===== config.mk =====
export PLATFORM = ihp-sg13g2
export DESIGN_NAME = if_fetch_stage
export DESIGN_NICKNAME = d
export VERILOG_FILES = /design/src/rtl/if_fetch_stage.sv
export SDC_FILE = /design/constraint.sdc
export NUM_CORES = 1
export LEC_CHECK = 0
export ABC_AREA = 0
export BUFFER_PORTS_ARGS = -buffer_cell sg13g2_buf_2
export CAP_MARGIN = 30
export CORE_MARGIN = 25
export CORE_UTILIZATION = 50
export CTS_BUF_LIST = sg13g2_buf_8 sg13g2_buf_16
export CTS_CLUSTER_SIZE = 5
export DETAILED_ROUTE_END_ITERATION = 12
export HOLD_SLACK_MARGIN = 0.12
export PLACE_DENSITY_LB_ADDON = 0.12
export SETUP_SLACK_MARGIN = 0.3
export SLEW_MARGIN = 10
export SYNTH_ARGS = -nofsm -noshare
export SYNTH_HDL_FRONTEND = slang
export SYNTH_SLANG_ARGS = --single-unit

===== constraint.sdc =====
create_clock -name clock -period 1.7 [get_ports clock]
set_input_delay 0.51 -clock clock [delete_from_list [all_inputs] [get_ports clock]]
set_output_delay 0.51 -clock clock [all_outputs]
set_load 0.01 [all_outputs]

===== src/rtl/if_fetch_stage.sv =====
// Instruction fetch stage: PC/FSM driving a req/gnt/rvalid imem port, a small
// fetch FIFO with fall-through, and a registered IF/ID buffer toward decode.
module if_fetch_stage #(
  parameter logic [31:0] RESET_PC   = 32'h0000_0000,
  parameter logic [31:0] NOP_INSTR  = 32'h0000_0013,
  parameter int          FIFO_DEPTH = 2
) (
  input  logic        clock,
  input  logic        reset,
  input  logic        stall_ip,
  input  logic        redirect_valid_ip,
  input  logic [31:0] redirect_pc_ip,
  output logic        instr_req_op,
  output logic [31:0] instr_addr_op,
  input  logic        instr_gnt_ip,
  input  logic        instr_rvalid_ip,
  input  logic [31:0] instr_rdata_ip,
  output logic        instr_data_valid_op,
  output logic [31:0] instr_data_op,
  output logic [31:0] pc_op,
  output logic [31:0] pc4_op
);
  localparam int PW = (FIFO_DEPTH > 1) ? $clog2(FIFO_DEPTH) : 1;
  localparam int CW = PW + 1;

  typedef enum logic [1:0] {S_FETCH, S_WAIT, S_FULL} state_t;

  state_t        state, state_n;
  logic          armed;
  logic [31:0]   fetch_pc, fetch_pc_n, out_pc;
  logic          discard, discard_n;

  logic [FIFO_DEPTH-1:0][31:0] fifo_instr, fifo_pc;
  logic [PW-1:0] wr_ptr, rd_ptr;
  logic [CW-1:0] count, count_nxt;

  logic gnt_ok, rsp_ok, fall, push, pop, has_space;

  // armed keeps req low during the first cycle out of reset
  assign instr_req_op  = armed && (state == S_FETCH);
  assign instr_addr_op = fetch_pc;

  assign gnt_ok    = instr_req_op && instr_gnt_ip;
  assign rsp_ok    = (state == S_WAIT) && instr_rvalid_ip && !discard && !redirect_valid_ip;
  assign fall      = rsp_ok && !stall_ip && (count == '0);
  assign push      = rsp_ok && !fall;
  assign pop       = !redirect_valid_ip && !stall_ip && (count != '0);
  assign count_nxt = redirect_valid_ip ? '0 : (count + CW'(push) - CW'(pop));
  assign has_space = count_nxt < CW'(FIFO_DEPTH);

  always_comb begin
    state_n    = state;
    fetch_pc_n = fetch_pc;
    discard_n  = discard;
    case (state)
      S_FETCH: if (gnt_ok) begin
        state_n    = S_WAIT;
        fetch_pc_n = fetch_pc + 32'd4;
      end
      S_WAIT: if (instr_rvalid_ip) begin
        discard_n = 1'b0;
        state_n   = has_space ? S_FETCH : S_FULL;
      end
      S_FULL:  if (has_space) state_n = S_FETCH;
      default: state_n = S_FETCH;
    endcase
    // A fetch granted now, or still in flight, must have its word dropped
    if (redirect_valid_ip) begin
      fetch_pc_n = redirect_pc_ip & ~32'h3;
      if (gnt_ok || (state == S_WAIT && !instr_rvalid_ip)) begin
        state_n   = S_WAIT;
        discard_n = 1'b1;
      end else begin
        state_n   = S_FETCH;
        discard_n = 1'b0;
      end
    end
  end

  always_ff @(posedge clock or negedge reset) begin
    if (!reset) begin
      state    <= S_FETCH;
      armed    <= 1'b0;
      fetch_pc <= RESET_PC;
      out_pc   <= RESET_PC;
      discard  <= 1'b0;
    end else begin
      state    <= state_n;
      armed    <= 1'b1;
      fetch_pc <= fetch_pc_n;
      discard  <= discard_n;
      if (gnt_ok) out_pc <= fetch_pc;
    end
  end

  always_ff @(posedge clock or negedge reset) begin
    if (!reset) begin
      wr_ptr <= '0;
      rd_ptr <= '0;
      count  <= '0;
    end else begin
      if (redirect_valid_ip) begin
        wr_ptr <= '0;
        rd_ptr <= '0;
      end else begin
        if (push) wr_ptr <= wr_ptr + PW'(1);
        if (pop)  rd_ptr <= rd_ptr + PW'(1);
      end
      count <= count_nxt;
    end
  end

  always_ff @(posedge clock) begin
    if (push) begin
      fifo_instr[wr_ptr] <= instr_rdata_ip;
      fifo_pc[wr_ptr]    <= out_pc;
    end
  end

  always_ff @(posedge clock or negedge reset) begin
    if (!reset) begin
      instr_data_valid_op <= 1'b0;
      instr_data_op       <= NOP_INSTR;
      pc_op               <= RESET_PC;
      pc4_op              <= RESET_PC + 32'd4;
    end else if (redirect_valid_ip) begin
      instr_data_valid_op <= 1'b0;
      instr_data_op       <= NOP_INSTR;
    end else if (!stall_ip) begin
      if (count != '0) begin
        instr_data_valid_op <= 1'b1;
        instr_data_op       <= fifo_instr[rd_ptr];
        pc_op               <= fifo_pc[rd_ptr];
        pc4_op              <= fifo_pc[rd_ptr] + 32'd4;
      end else if (rsp_ok) begin
        instr_data_valid_op <= 1'b1;
        instr_data_op       <= instr_rdata_ip;
        pc_op               <= out_pc;
        pc4_op              <= out_pc + 32'd4;
      end else begin
        instr_data_valid_op <= 1'b0;
        instr_data_op       <= NOP_INSTR;
      end
    end
  end
endmodule


-- After elaboration in Yosys (flattened, before gate mapping)
Index checks and enable logic that the tools add are counted.
- word-level logic and storage cells: 106
- output and inout bits: 130
- bits in registers: 297
- input port bits: 70
- equality and inequality tests: 6
- reduce and logical (&&, ||, !) cells: 32
- mux-type cells: 39
- magnitude comparators: 4
- bitwise operators: 2
- $add $sub $neg: 7
- operators with widths (cell ; number):
    $mux 32 ; 16
    $bwmux 64 ; 2
    $add 32x3->32 const B ; 3
    $demux 32 s1 ; 1
    $reduce_bool 2->1 ; 8
    $mux 1 ; 13
    $logic_and 1x1->1 ; 12
    $mux 2 ; 6
    $ne 3x3->1 const B ; 3
    $pmux 2 s3 ; 1
    $reduce_and 3->1 ; 2
    $logic_not 1->1 ; 5
    $logic_not 2->1 ; 2
    $lt 1x2->1 const B ; 2
    $reduce_and 2->1 ; 2
    $add 1x1->1 const B ; 2
    $add 2x1->2 ; 1
    $eq 2x1->1 const B ; 1
    $eq 2x2->1 const B ; 1
    $lt 2x2->1 const B ; 1
    $ne 2x1->1 const B ; 1
    $not 1->1 ; 2
    $sub 2x1->2 ; 1
    $ge 1x1->1 const B ; 1
    $logic_or 1x1->1 ; 1

-- Depth between registers and ports, before layout
Gate-level depths: netlist of run 1.
- depth after elaboration: 16
- depth in mapped cells: 12
- mapped depth without buffers: 6

-- Least setup slack after synthesis of run 1
Ideal clock, no wire load.
- kind: input to register
- start point: in instr_rvalid_ip
- end point: reg pc_op[4]
- buffers on the path: 3
- stages on the path: 7
- setup slack: 117 ps
- data required time: 1578 ps
- arrival: 1461 ps
- library setup time: 122 ps
- cell sequence: nand3b_1 o21ai_1 and2_1 buf_1 buf_1 buf_2 mux2_1
- cells in the longest elaborated chain, start to end: 5
- RTL lines (item ; line ; text):
    start, declared ; 16 ; input logic instr_rvalid_ip,
    $logic_and 1x1->1 (3 in a row) ; 44 ; assign rsp_ok = (state == S_WAIT) && instr_rvalid_ip && !discard && !redirect_valid_ip;
    $reduce_bool 2->1 (no line) ; - ;
    $reduce_and 3->1 (no line) ; - ;
    end signal, assigned ; 133 ; pc_op <= fifo_pc[rd_ptr];
    end signal, assigned ; 138 ; pc_op <= out_pc;
    end, declared ; 20 ; output logic [31:0] pc_op,
Every way passes these cells.
A chain may end at the register's enable or synchronous reset.

-- Worst setup path after layout of run 1
- start point: reg count[1]
- end point: reg pc4_op[29]
- cells in the longest elaborated chain, start to end: 3
- elaborated cells between the ends (all ways): 4
- classes of those cells: 1 x mux; 3 x reduce/logical
- RTL lines (item ; line ; text):
    start, declared ; 35 ; logic [CW-1:0] count, count_nxt;
    start signal, assigned ; 109 ; count <= count_nxt;
    $reduce_bool 2->1 * ; 130 ; if (count != '0) begin
    $reduce_bool 2->1 (no line) ; - ;
    $reduce_and 3->1 (no line) ; - ;
    end signal, assigned ; 125 ; pc4_op <= RESET_PC + 32'd4;
    end signal, assigned ; 134 ; pc4_op <= fifo_pc[rd_ptr] + 32'd4;
    end signal, assigned ; 139 ; pc4_op <= out_pc + 32'd4;
    end, declared ; 21 ; output logic [31:0] pc4_op
Mark *: on every way between the ends. The rest lies on a longest branch, timed or not.

==> flow_summary.yaml, run 1 <==
sta:
  rsz0062_at_grt: "true"
  slew_violations: 0
  skew_ps: 18.1
  hold_viol_final: 0
  setup_viol: 0
  fin_setup_tns_ps: 0
  worstMarginPinSlew_ps: 278
  fin_crit_sh_pct: 96.5
  period_needed_ps: 1640
  slew_headroom_pct: 88.9
  fmax_ghz: 0.610
  drv_fanout: 1
worst_setup_path:
  start_kind: "register"
  required_ps: 1970
  r2r_cells: 10
  worstPathMaxFanout: 8
  crit_type: "reg -> reg"
  worstSetupEndpointType: "register"
  reg2reg_slack_ps: 60
  cp_data_arrival_time_ps: 1910
cells_and_area:
  synthToLayoutAreaGrowth_pct: 33.3
  ff_latch_area_sq_um: 14000
  layout_common_cells: "dfrbpq_1, buf_2, mux2_1, nand2_1, buf_1"
  num-fill-cells: 2193
  final_cell_area_sq_um: 33000
  antenna_cells: 0
  nets: 1843
  final_core_util_pct: 67.8
  drive_gt1_share_pct: 25.3
  multi_input_area_sq_um: 9710
  layout_commonest_cell: "dfrbpq_1"
place:
  dpl_cell_area_sq_um: 28200
  place.gp.congestion: 0.538
  port_buffers: 191
  dpl.hpwl_um: 37000
yosys:
  yosysWarnings: 1
  yosysTopAreaCellShare_pct: 56.4
  synthTopCellsByArea: "dfrbpq_1, mux2_1, nand2_1, o21ai_1, a21oi_1"
  syn_inst: 1224
  yosysUniqueCellTypes: 37
  seq_area_frac_synth_pct: 56.4
  yosysTopAreaCell: "dfrbpq_1"
  synth_ff_type: "dfrbpq_1"
  ys_ff_latch: 285
  syn_area_per_cell_sq_um: 20.2
  synthesis.area_sq_um: 24800
grt:
  grt_remaining_overflow: 0
  grt_antenna_before_repair: 0
  track_usage_pct: 8.41
  grt_pass1_vias: 10900
  grt_pass1_wl_um: 73300
  grt_max_degree: 17
routing:
  routedLengthmetal2_um: 24300
  antenna_left: 0
  drt_wl_total_um: 49000
  via_per_inst: 5.70
  drt_iter0_markers: 440
  metal4_length_um: 793
  metal3RoutedLength_um: 23900
  dr.pass1.iters: 5
  dr_total_vias: 10200
  wl_per_cell_um: 27.5
  drc: 0
floorplan:
  core_sq_um: 48600
  start_util_pct: 50.9
  nWellTaps: 0
  die_area_sq_um: 74300
  io_pins: 200
  placementRows: 58
  die_h_um: 273
  die_w_um: 273
clock_network:
  cts_buffers: 74
  cts.sinks: 285
  cts-root-buf: "buf_8"
  htree_levels: 4
  clkLatencyLatePin_ps: 390
  ctsHoldBuffers: 0
  cts_tree: "done"
  cts.reportedPaths.clkPinSlew_ps: 20
  clk_path_buf_depth: 3
hold_path:
  min_path_cells: 2
  worstHoldPathType: "reg -> reg"
outcome:
  violations: "fanout limit"
  status: "complete, but fails checks"
pwr:
  ir_drop_mv: 8.15
  leakage_nw: 1260
  power_density_nw_per_um2: 737
job:
  cap_viol_max_count: 0
[metal layers]
metal,part of all wire (%),global-route usage [%]
Metal5,0.037,0
Metal4,1.6,0
Metal3,49,15.0
Metal2,50,18.9
[cells by family after synthesis]
family / after synthesis / share of synthesized area, %
xor gates and xnor gates: 48 / 2.81
muxes: 215 / 15.8
and+or+nand+nor: 345 / 12.2
other: 2 / 0.0586
buffers and inverters: 128 / 4.95
AOI/OAI and AO/OA: 201 / 7.78
DFF: 285 / 56.4
[per-stage QoR]
step	power (mW)	hold slack (ps)	setup WS, ps	instances
final	24.3	277	59.4	1780
after global routing	25.2	251	-10.8	1780
after CTS	24.4	257	106	1741
after detailed placement	14.9	276	-24.1	1630
after global placement	14.8	271	5.09	1630
after floorplan	13.6	282	196	1353
[sequential cells by signal, summed over array words and instances (netlist names)]
| signal | count |
|---|---|
| fifo_pc | 60 |
| instr_data_valid_op | 1 |
| rd_ptr | 1 |
| pc4_op | 30 |
| pc_op | 30 |
| out_pc | 30 |
| instr_data_op | 32 |
| wr_ptr | 1 |
| fifo_instr | 64 |
| count | 2 |
| state | 2 |
| instr_addr_op | 30 |
| armed | 1 |
| discard | 1 |
[path summary, 6_finish.rpt]
kind / startpoint / to
hold / removal: pc4_op[14] / pc4_op[14]
setup / recovery: count[1] / pc4_op[29]
max in group asynchronous: reset / pc4_op[19]
hold reg to reg: pc4_op[14] / pc4_op[14]
setup reg to reg: count[1] / pc4_op[29]
min in group asynchronous: reset / pc4_op[7]
[report_power, final]
part	switching [mW]	internal (mW)
Combinational	1.40	1.65
Sequential	0.629	11.2
Clock	2.54	6.85
[cell type report]
class                   count  share of cell area [%]
tie cells                 131                    2.88
clock buffers              81                    11.1
repair buffers            449                    13.8
inverters                  23                   0.380
multi-input cells         809                    29.4
clock inverters             2                  0.0330
flip-flops and latches    285                    42.4
[repair_timing]
item,4_1_cts,5_1_grt
endpoints found under the hold margin,0,0
setup buffers,28,39
setup endpoints to repair,127,150
pin swaps,19,33
gates resized for setup,54,68
[worst max-delay path, stage by stage, from the launching register on]
cell and delay [ps]:
dfrbpq_1 170, or2_2 190, buf_1 90, buf_2 80
mux2_2 170, nand4_1 210, nor4_2 200, buf_8 130
buf_1 70, a221oi_1 80, or3_1 140
[cell usage after synthesis, drive strengths merged (12+ instances only)]
cell,number
a21o,17
a21oi,61
and2,15
buf,105
dfrbpq,285
inv,23
mux2,215
nand2,149
nand2b,35
nand3,32
nand4,28
nor2,29
nor3,12
nor4,15
o21ai,115
xnor2,27
xor2,21
No activity file was read; power rests on OpenSTA's default activity.
==> run 2: changes to the inputs <==
--- a/config.mk
+++ b/config.mk
@@ -6,16 +6,18 @@
 export NUM_CORES = 1
 export LEC_CHECK = 0
 export ABC_AREA = 0
+export ABC_CLOCK_PERIOD_IN_PS = 1700
 export BUFFER_PORTS_ARGS = -buffer_cell sg13g2_buf_2
 export CAP_MARGIN = 30
 export CORE_MARGIN = 25
 export CORE_UTILIZATION = 50
-export CTS_BUF_LIST = sg13g2_buf_8 sg13g2_buf_16
+export CTS_BUF_LIST = sg13g2_buf_8
 export CTS_CLUSTER_SIZE = 5
 export DETAILED_ROUTE_END_ITERATION = 12
 export HOLD_SLACK_MARGIN = 0.12
 export PLACE_DENSITY_LB_ADDON = 0.12
 export SETUP_SLACK_MARGIN = 0.3
+export SKIP_CTS_REPAIR_TIMING = 1
 export SLEW_MARGIN = 10
 export SYNTH_ARGS = -nofsm -noshare
 export SYNTH_HDL_FRONTEND = slang
==> run 2 against run 1 <==
- core utilization down 4.3 points
- combinational power is 2% lower
- largest cell class unchanged
- clock-buffer cell count unchanged
- largest power group unchanged
- maximum frequency rose by 2.3%
- cell area shrank 6.4%
- worst hold slack better by 1.3 ps
- the flow still finishes with violations (fanout limit)
- clock skew down 7.7 ps
- sequential share of layout area increased by 2.9 points
==> flow_summary.yaml, run 2 (synthesized netlist as in run 1, its figures left out) <==
routing:
  antenna_left: 0
  metal3RoutedLength_um: 23600
  drt_iter0_markers: 439
  via_per_inst: 5.70
  routedLengthmetal2_um: 23400
  metal4_length_um: 635
  drt_wl_total_um: 47600
  dr_total_vias: 9971
  dr.pass1.iters: 4
  wl_per_cell_um: 27.2
  drc: 0
floorplan:
  placementRows: 58
  io_pins: 200
  nWellTaps: 0
  die_h_um: 273
  die_area_sq_um: 74300
  core_sq_um: 48600
  die_w_um: 273
  start_util_pct: 50.9
cells_and_area:
  num-fill-cells: 2399
  ff_latch_area_sq_um: 14000
  reg_top3: "fifo_instr x64, fifo_pc x60, instr_data_op x32"
  layout_commonest_cell: "dfrbpq_1"
  layout_common_cells: "dfrbpq_1, buf_2, mux2_1, nand2_1, tiehi"
  synthToLayoutAreaGrowth_pct: 24.8
  nets: 1812
  largest_register_ffs: 64
  antenna_cells: 0
  multi_input_area_sq_um: 9690
  largest-register: "fifo_instr"
  final_core_util_pct: 63.5
  drive_gt1_share_pct: 24.9
sta:
  slew_violations: 0
  rsz0062_at_grt: "true"
  slew_headroom_pct: 88.2
  skew_ps: 10.4
  drv_fanout: 1
  period_needed_ps: 1600
  worstMarginPinSlew_ps: 295
  holdWs_ps: 278
  fin_ws_ps: 96.2
  setup_viol: 0
  fin_crit_sh_pct: 94.3
  fin_setup_tns_ps: 0
  hold_viol_final: 0
  fmax_ghz: 0.624
worst_setup_path:
  critPathMaxStageDelay_ps: 230
  crit_type: "reg -> reg"
  cp_data_arrival_time_ps: 1810
  worstPathCellList: "buf_1 -> nor2_2 -> buf_4 -> o21ai_1 -> or2_1 -> nor4_2 -> buf_2 -> and4_1 -> or3_1"
  critPathSlowestCell: "or2_1"
  worstSetupEndpointType: "register"
  worstPathMaxFanout: 7
  required_ps: 1910
  start_kind: "register"
clock_network:
  cts_tree: "done"
  cts.reportedPaths.clkPinSlew_ps: 30
  cts.sinks: 285
  cts_buffers: 74
  htree_levels: 4
  cts-root-buf: "buf_8"
  clkLatencyLatePin_ps: 330
  clk_path_buf_depth: 3
place:
  port_buffers: 191
  place.gp.congestion: 0.538
  dpl.hpwl_um: 37000
  post-place-ws_ps: -24.1
hold_path:
  worstHoldPathType: "reg -> reg"
pwr:
  leakage_nw: 1320
  power_density_nw_per_um2: 656
  total_power_mw: 20.3
  ir_drop_mv: 9.51
grt:
  grt_pass1_wl_um: 71800
  grt_antenna_before_repair: 0
  track_usage_pct: 8.24
  grt_remaining_overflow: 0
  grt_pass1_vias: 10800
  grt_max_degree: 17
outcome:
  violations: "fanout limit"
  status: "complete, but fails checks"
job:
  cap_viol_max_count: 0
## run 2: changes by cell type in the layout (fill, tap and decap cells not counted), sizes merged
| cell | delta |
|---|---|
| buf | -31 |
## run 2: critical path: cells and delay by family (launching register included)
family,cells,cell delay (ps)
flip-flops,1,180
AND/OR/NAND/NOR,5,770
buffers and inverters,3,430
AO/OA/AOI/OAI,1,120
## run 2: area by class of cell
class	instances	area share, %
sequential	285	45.3
multi-input combinational	809	31.4
timing repair buffer	418	13.6
clock buffer	81	6.19
tie	131	3.08
inverter	23	0.405
clock inverter	2	0.0352
## run 2: through the flow
| stage | cells | instance area [sq um] |
|---|---|---|
| 2_1_floorplan | 1353 | 26200 |
| 3_3_place_gp | 1630 | 28200 |
| 3_5_place_dp | 1630 | 28200 |
| 4_1_cts | 1713 | 30100 |
| 5_1_grt | 1749 | 30900 |
| 6_report | 1749 | 30900 |
## run 2: report_power, final
| part | total (mW) | switching, mW | internal [mW] |
|---|---|---|---|
| Sequential | 11.8 | 0.615 | 11.2 |
| Clock | 5.43 | 1.95 | 3.49 |
| Combinational | 2.99 | 1.37 | 1.61 |
## run 2: routing by layer
layer,vias up,GRT usage [%],part of all wire (%)
Metal1,5401,-,-
Metal2,4467,18.2,49
Metal3,103,14.9,50
Metal4,0,0.105,1.3
Metal5,-,0,0
## run 2: worst paths after layout
| kind | from | end | slack, ps | cells after the start |
|---|---|---|---|---|
| worst min register to register | pc_op[8] | pc_op[8] | 280 | 2 |
| worst max register to register | count[0] | pc4_op[29] | 100 | 9 |
| worst max-delay path | count[0] | pc4_op[29] | 100 | 9 |
| worst min-delay path | pc_op[8] | pc_op[8] | 280 | 2 |
| max in group asynchronous | reset | pc_op[20] | 800 | 3 |
| min in group asynchronous | reset | pc4_op[7] | 420 | 1 |
==> run 3: changes to the inputs <==
--- a/config.mk
+++ b/config.mk
@@ -15,7 +15,7 @@
 export CTS_CLUSTER_SIZE = 5
 export DETAILED_ROUTE_END_ITERATION = 12
 export HOLD_SLACK_MARGIN = 0.12
-export PLACE_DENSITY_LB_ADDON = 0.12
+export PLACE_DENSITY = 0.73
 export SETUP_SLACK_MARGIN = 0.3
 export SKIP_CTS_REPAIR_TIMING = 1
 export SLEW_MARGIN = 10
==> run 3 against run 2 <==
- the run still ends with fanout limit unresolved
- total power is 0.81% higher
- maximum frequency down 1.7%
- register-to-register slack worse by 30 ps
- critical path depth up 2
- clock skew about the same
- sequential share of layout area down 0.56 points
- setup slack lost 27 ps
- cell area grew 1.2%
- highest routed layer unchanged
==> flow_summary.yaml, run 3 (synthesized netlist as in run 1, its figures left out) <==
worst_setup_path:
  start_kind: "register"
  r2r_start: "count[0]"
  cp_num_buf_inv: 5
  crit_type: "reg -> reg"
  reg2reg_to: "pc4_op[8]"
  critPathSlowestCell: "or2_2"
  reg2reg_slack_ps: 70
  worstPathMaxFanout: 6
  critPathMaxStageDelay_ps: 190
  required_ps: 1900
  worstSetupEndpointType: "register"
  cp_data_arrival_time_ps: 1830
  worstPathCellList: "or2_2 -> buf_8 -> mux2_1 -> nand4_1 -> buf_2 -> buf_8 -> buf_16 -> buf_2 -> nor3_2 -> xnor2_1 -> a21oi_1"
  critical_path.top_delay_family: "buffers and inverters"
  r2r_cells: 11
place:
  dpl.hpwl_um: 37900
  post-place-ws_ps: -89.7
  place.gp.congestion: 0.538
  port_buffers: 191
cells_and_area:
  largest-register: "fifo_instr"
  final_core_util_pct: 64.3
  layout_commonest_cell: "dfrbpq_1"
  multi_input_area_sq_um: 9680
  drive_gt1_share_pct: 23.5
  num-fill-cells: 2311
  layout_common_cells: "dfrbpq_1, buf_2, mux2_1, buf_1, nand2_1"
  ff_latch_area_sq_um: 14000
  antenna_cells: 0
  nets: 1856
  largest_register_ffs: 64
  synthToLayoutAreaGrowth_pct: 26.3
  reg_top3: "fifo_instr x64, fifo_pc x60, instr_data_op x32"
pwr:
  leakage_nw: 1320
  power_density_nw_per_um2: 653
  ir_drop_mv: 18.1
routing:
  drt_wl_total_um: 49800
  dr.pass1.iters: 4
  antenna_left: 0
  wl_per_cell_um: 27.8
  drc: 0
  via_per_inst: 5.72
  drt_iter0_markers: 429
  dr_total_vias: 10300
clock_network:
  clk_path_buf_depth: 3
  cts-root-buf: "buf_8"
  clkLatencyLatePin_ps: 330
  htree_levels: 4
  cts.sinks: 285
  cts_buffers: 74
  cts.reportedPaths.clkPinSlew_ps: 30
  cts_tree: "done"
sta:
  fmax_ghz: 0.613
  worstMarginPinSlew_ps: 267
  fin_ws_ps: 69.0
  skew_ps: 10.5
  slew_violations: 0
  period_needed_ps: 1630
  fin_crit_sh_pct: 95.9
  slew_headroom_pct: 89.4
  setup_viol: 0
  rsz0062_at_grt: "true"
  hold_viol_final: 0
  drv_fanout: 1
floorplan:
  placementRows: 58
  io_pins: 200
  core_sq_um: 48600
  die_w_um: 273
  nWellTaps: 0
  start_util_pct: 50.9
  die_h_um: 273
  die_area_sq_um: 74300
grt:
  grt_antenna_before_repair: 0
  grt_pass1_vias: 10800
  grt_max_degree: 17
  grt_remaining_overflow: 0
  grt_pass1_wl_um: 73600
  track_usage_pct: 8.48
hold_path:
  min_path_cells: 2
  worstHoldPathType: "reg -> reg"
  hold_path_end: "pc4_op[11]"
  hp-start: "pc4_op[11]"
outcome:
  violations: "fanout limit"
  status: "complete, but fails checks"
job:
  cap_viol_max_count: 0
run 3: layout make-up:
class	count	area share (%)
tie cells	131	3.04
multi-input cells	809	31.0
flip-flops and latches	285	44.7
clock buffers	81	6.11
clock inverters	3	0.0522
repair buffers	462	14.7
inverters	23	0.400
run 3: through the flow:
stage	setup TNS, ps	instance area, sq um	power, mW	std cells	hold WS [ps]
after global routing	-3.72	31300	21.2	1794	290
after global placement	-1800	28400	14.8	1650	272
after detailed placement	-5530	28400	15.0	1651	275
final	0	31300	20.4	1794	279
after floorplan	0	26200	13.6	1353	282
after CTS	-0.806	30300	20.4	1735	282
run 3: how the worst max path moves through the flow:
| stage | start | end | slack (ps) | cells past startpoint |
|---|---|---|---|---|
| 3_3_place_gp | instr_rvalid_ip | pc4_op[30] | -50 | 9 |
| 4_1_cts | count[1] | pc4_op[9] | -0.8 | 10 |
| 2_1_floorplan | instr_rvalid_ip | fifo_pc[13] | 200 | 7 |
| 6_report | count[0] | pc4_op[8] | 70 | 11 |
| 5_1_grt | count[0] | pc4_op[8] | -4 | 11 |
| 3_5_place_dp | instr_rvalid_ip | fifo_instr[19] | -90 | 8 |
run 3: tightest hold or removal path, stage by stage, from the launching register on:
cell and delay [ps]:
dfrbpq_1 170, nand2_1 30, o21ai_1 40
run 3: layer usage:
| metal | global-route usage, % | wire, um | part of all wire [%] |
|---|---|---|---|
| Metal5 | 0 | 0 | 0 |
| Metal4 | 0.129 | 1140 | 2.3 |
| Metal3 | 14.7 | 23500 | 47 |
| Metal2 | 19.5 | 25200 | 51 |
run 3: where the power goes:
group          total, mW  internal, mW  switching, mW
clock network       5.46          3.49           1.97
logic               3.09          1.65           1.43
registers           11.9          11.2          0.652
total               20.4          16.4           4.05
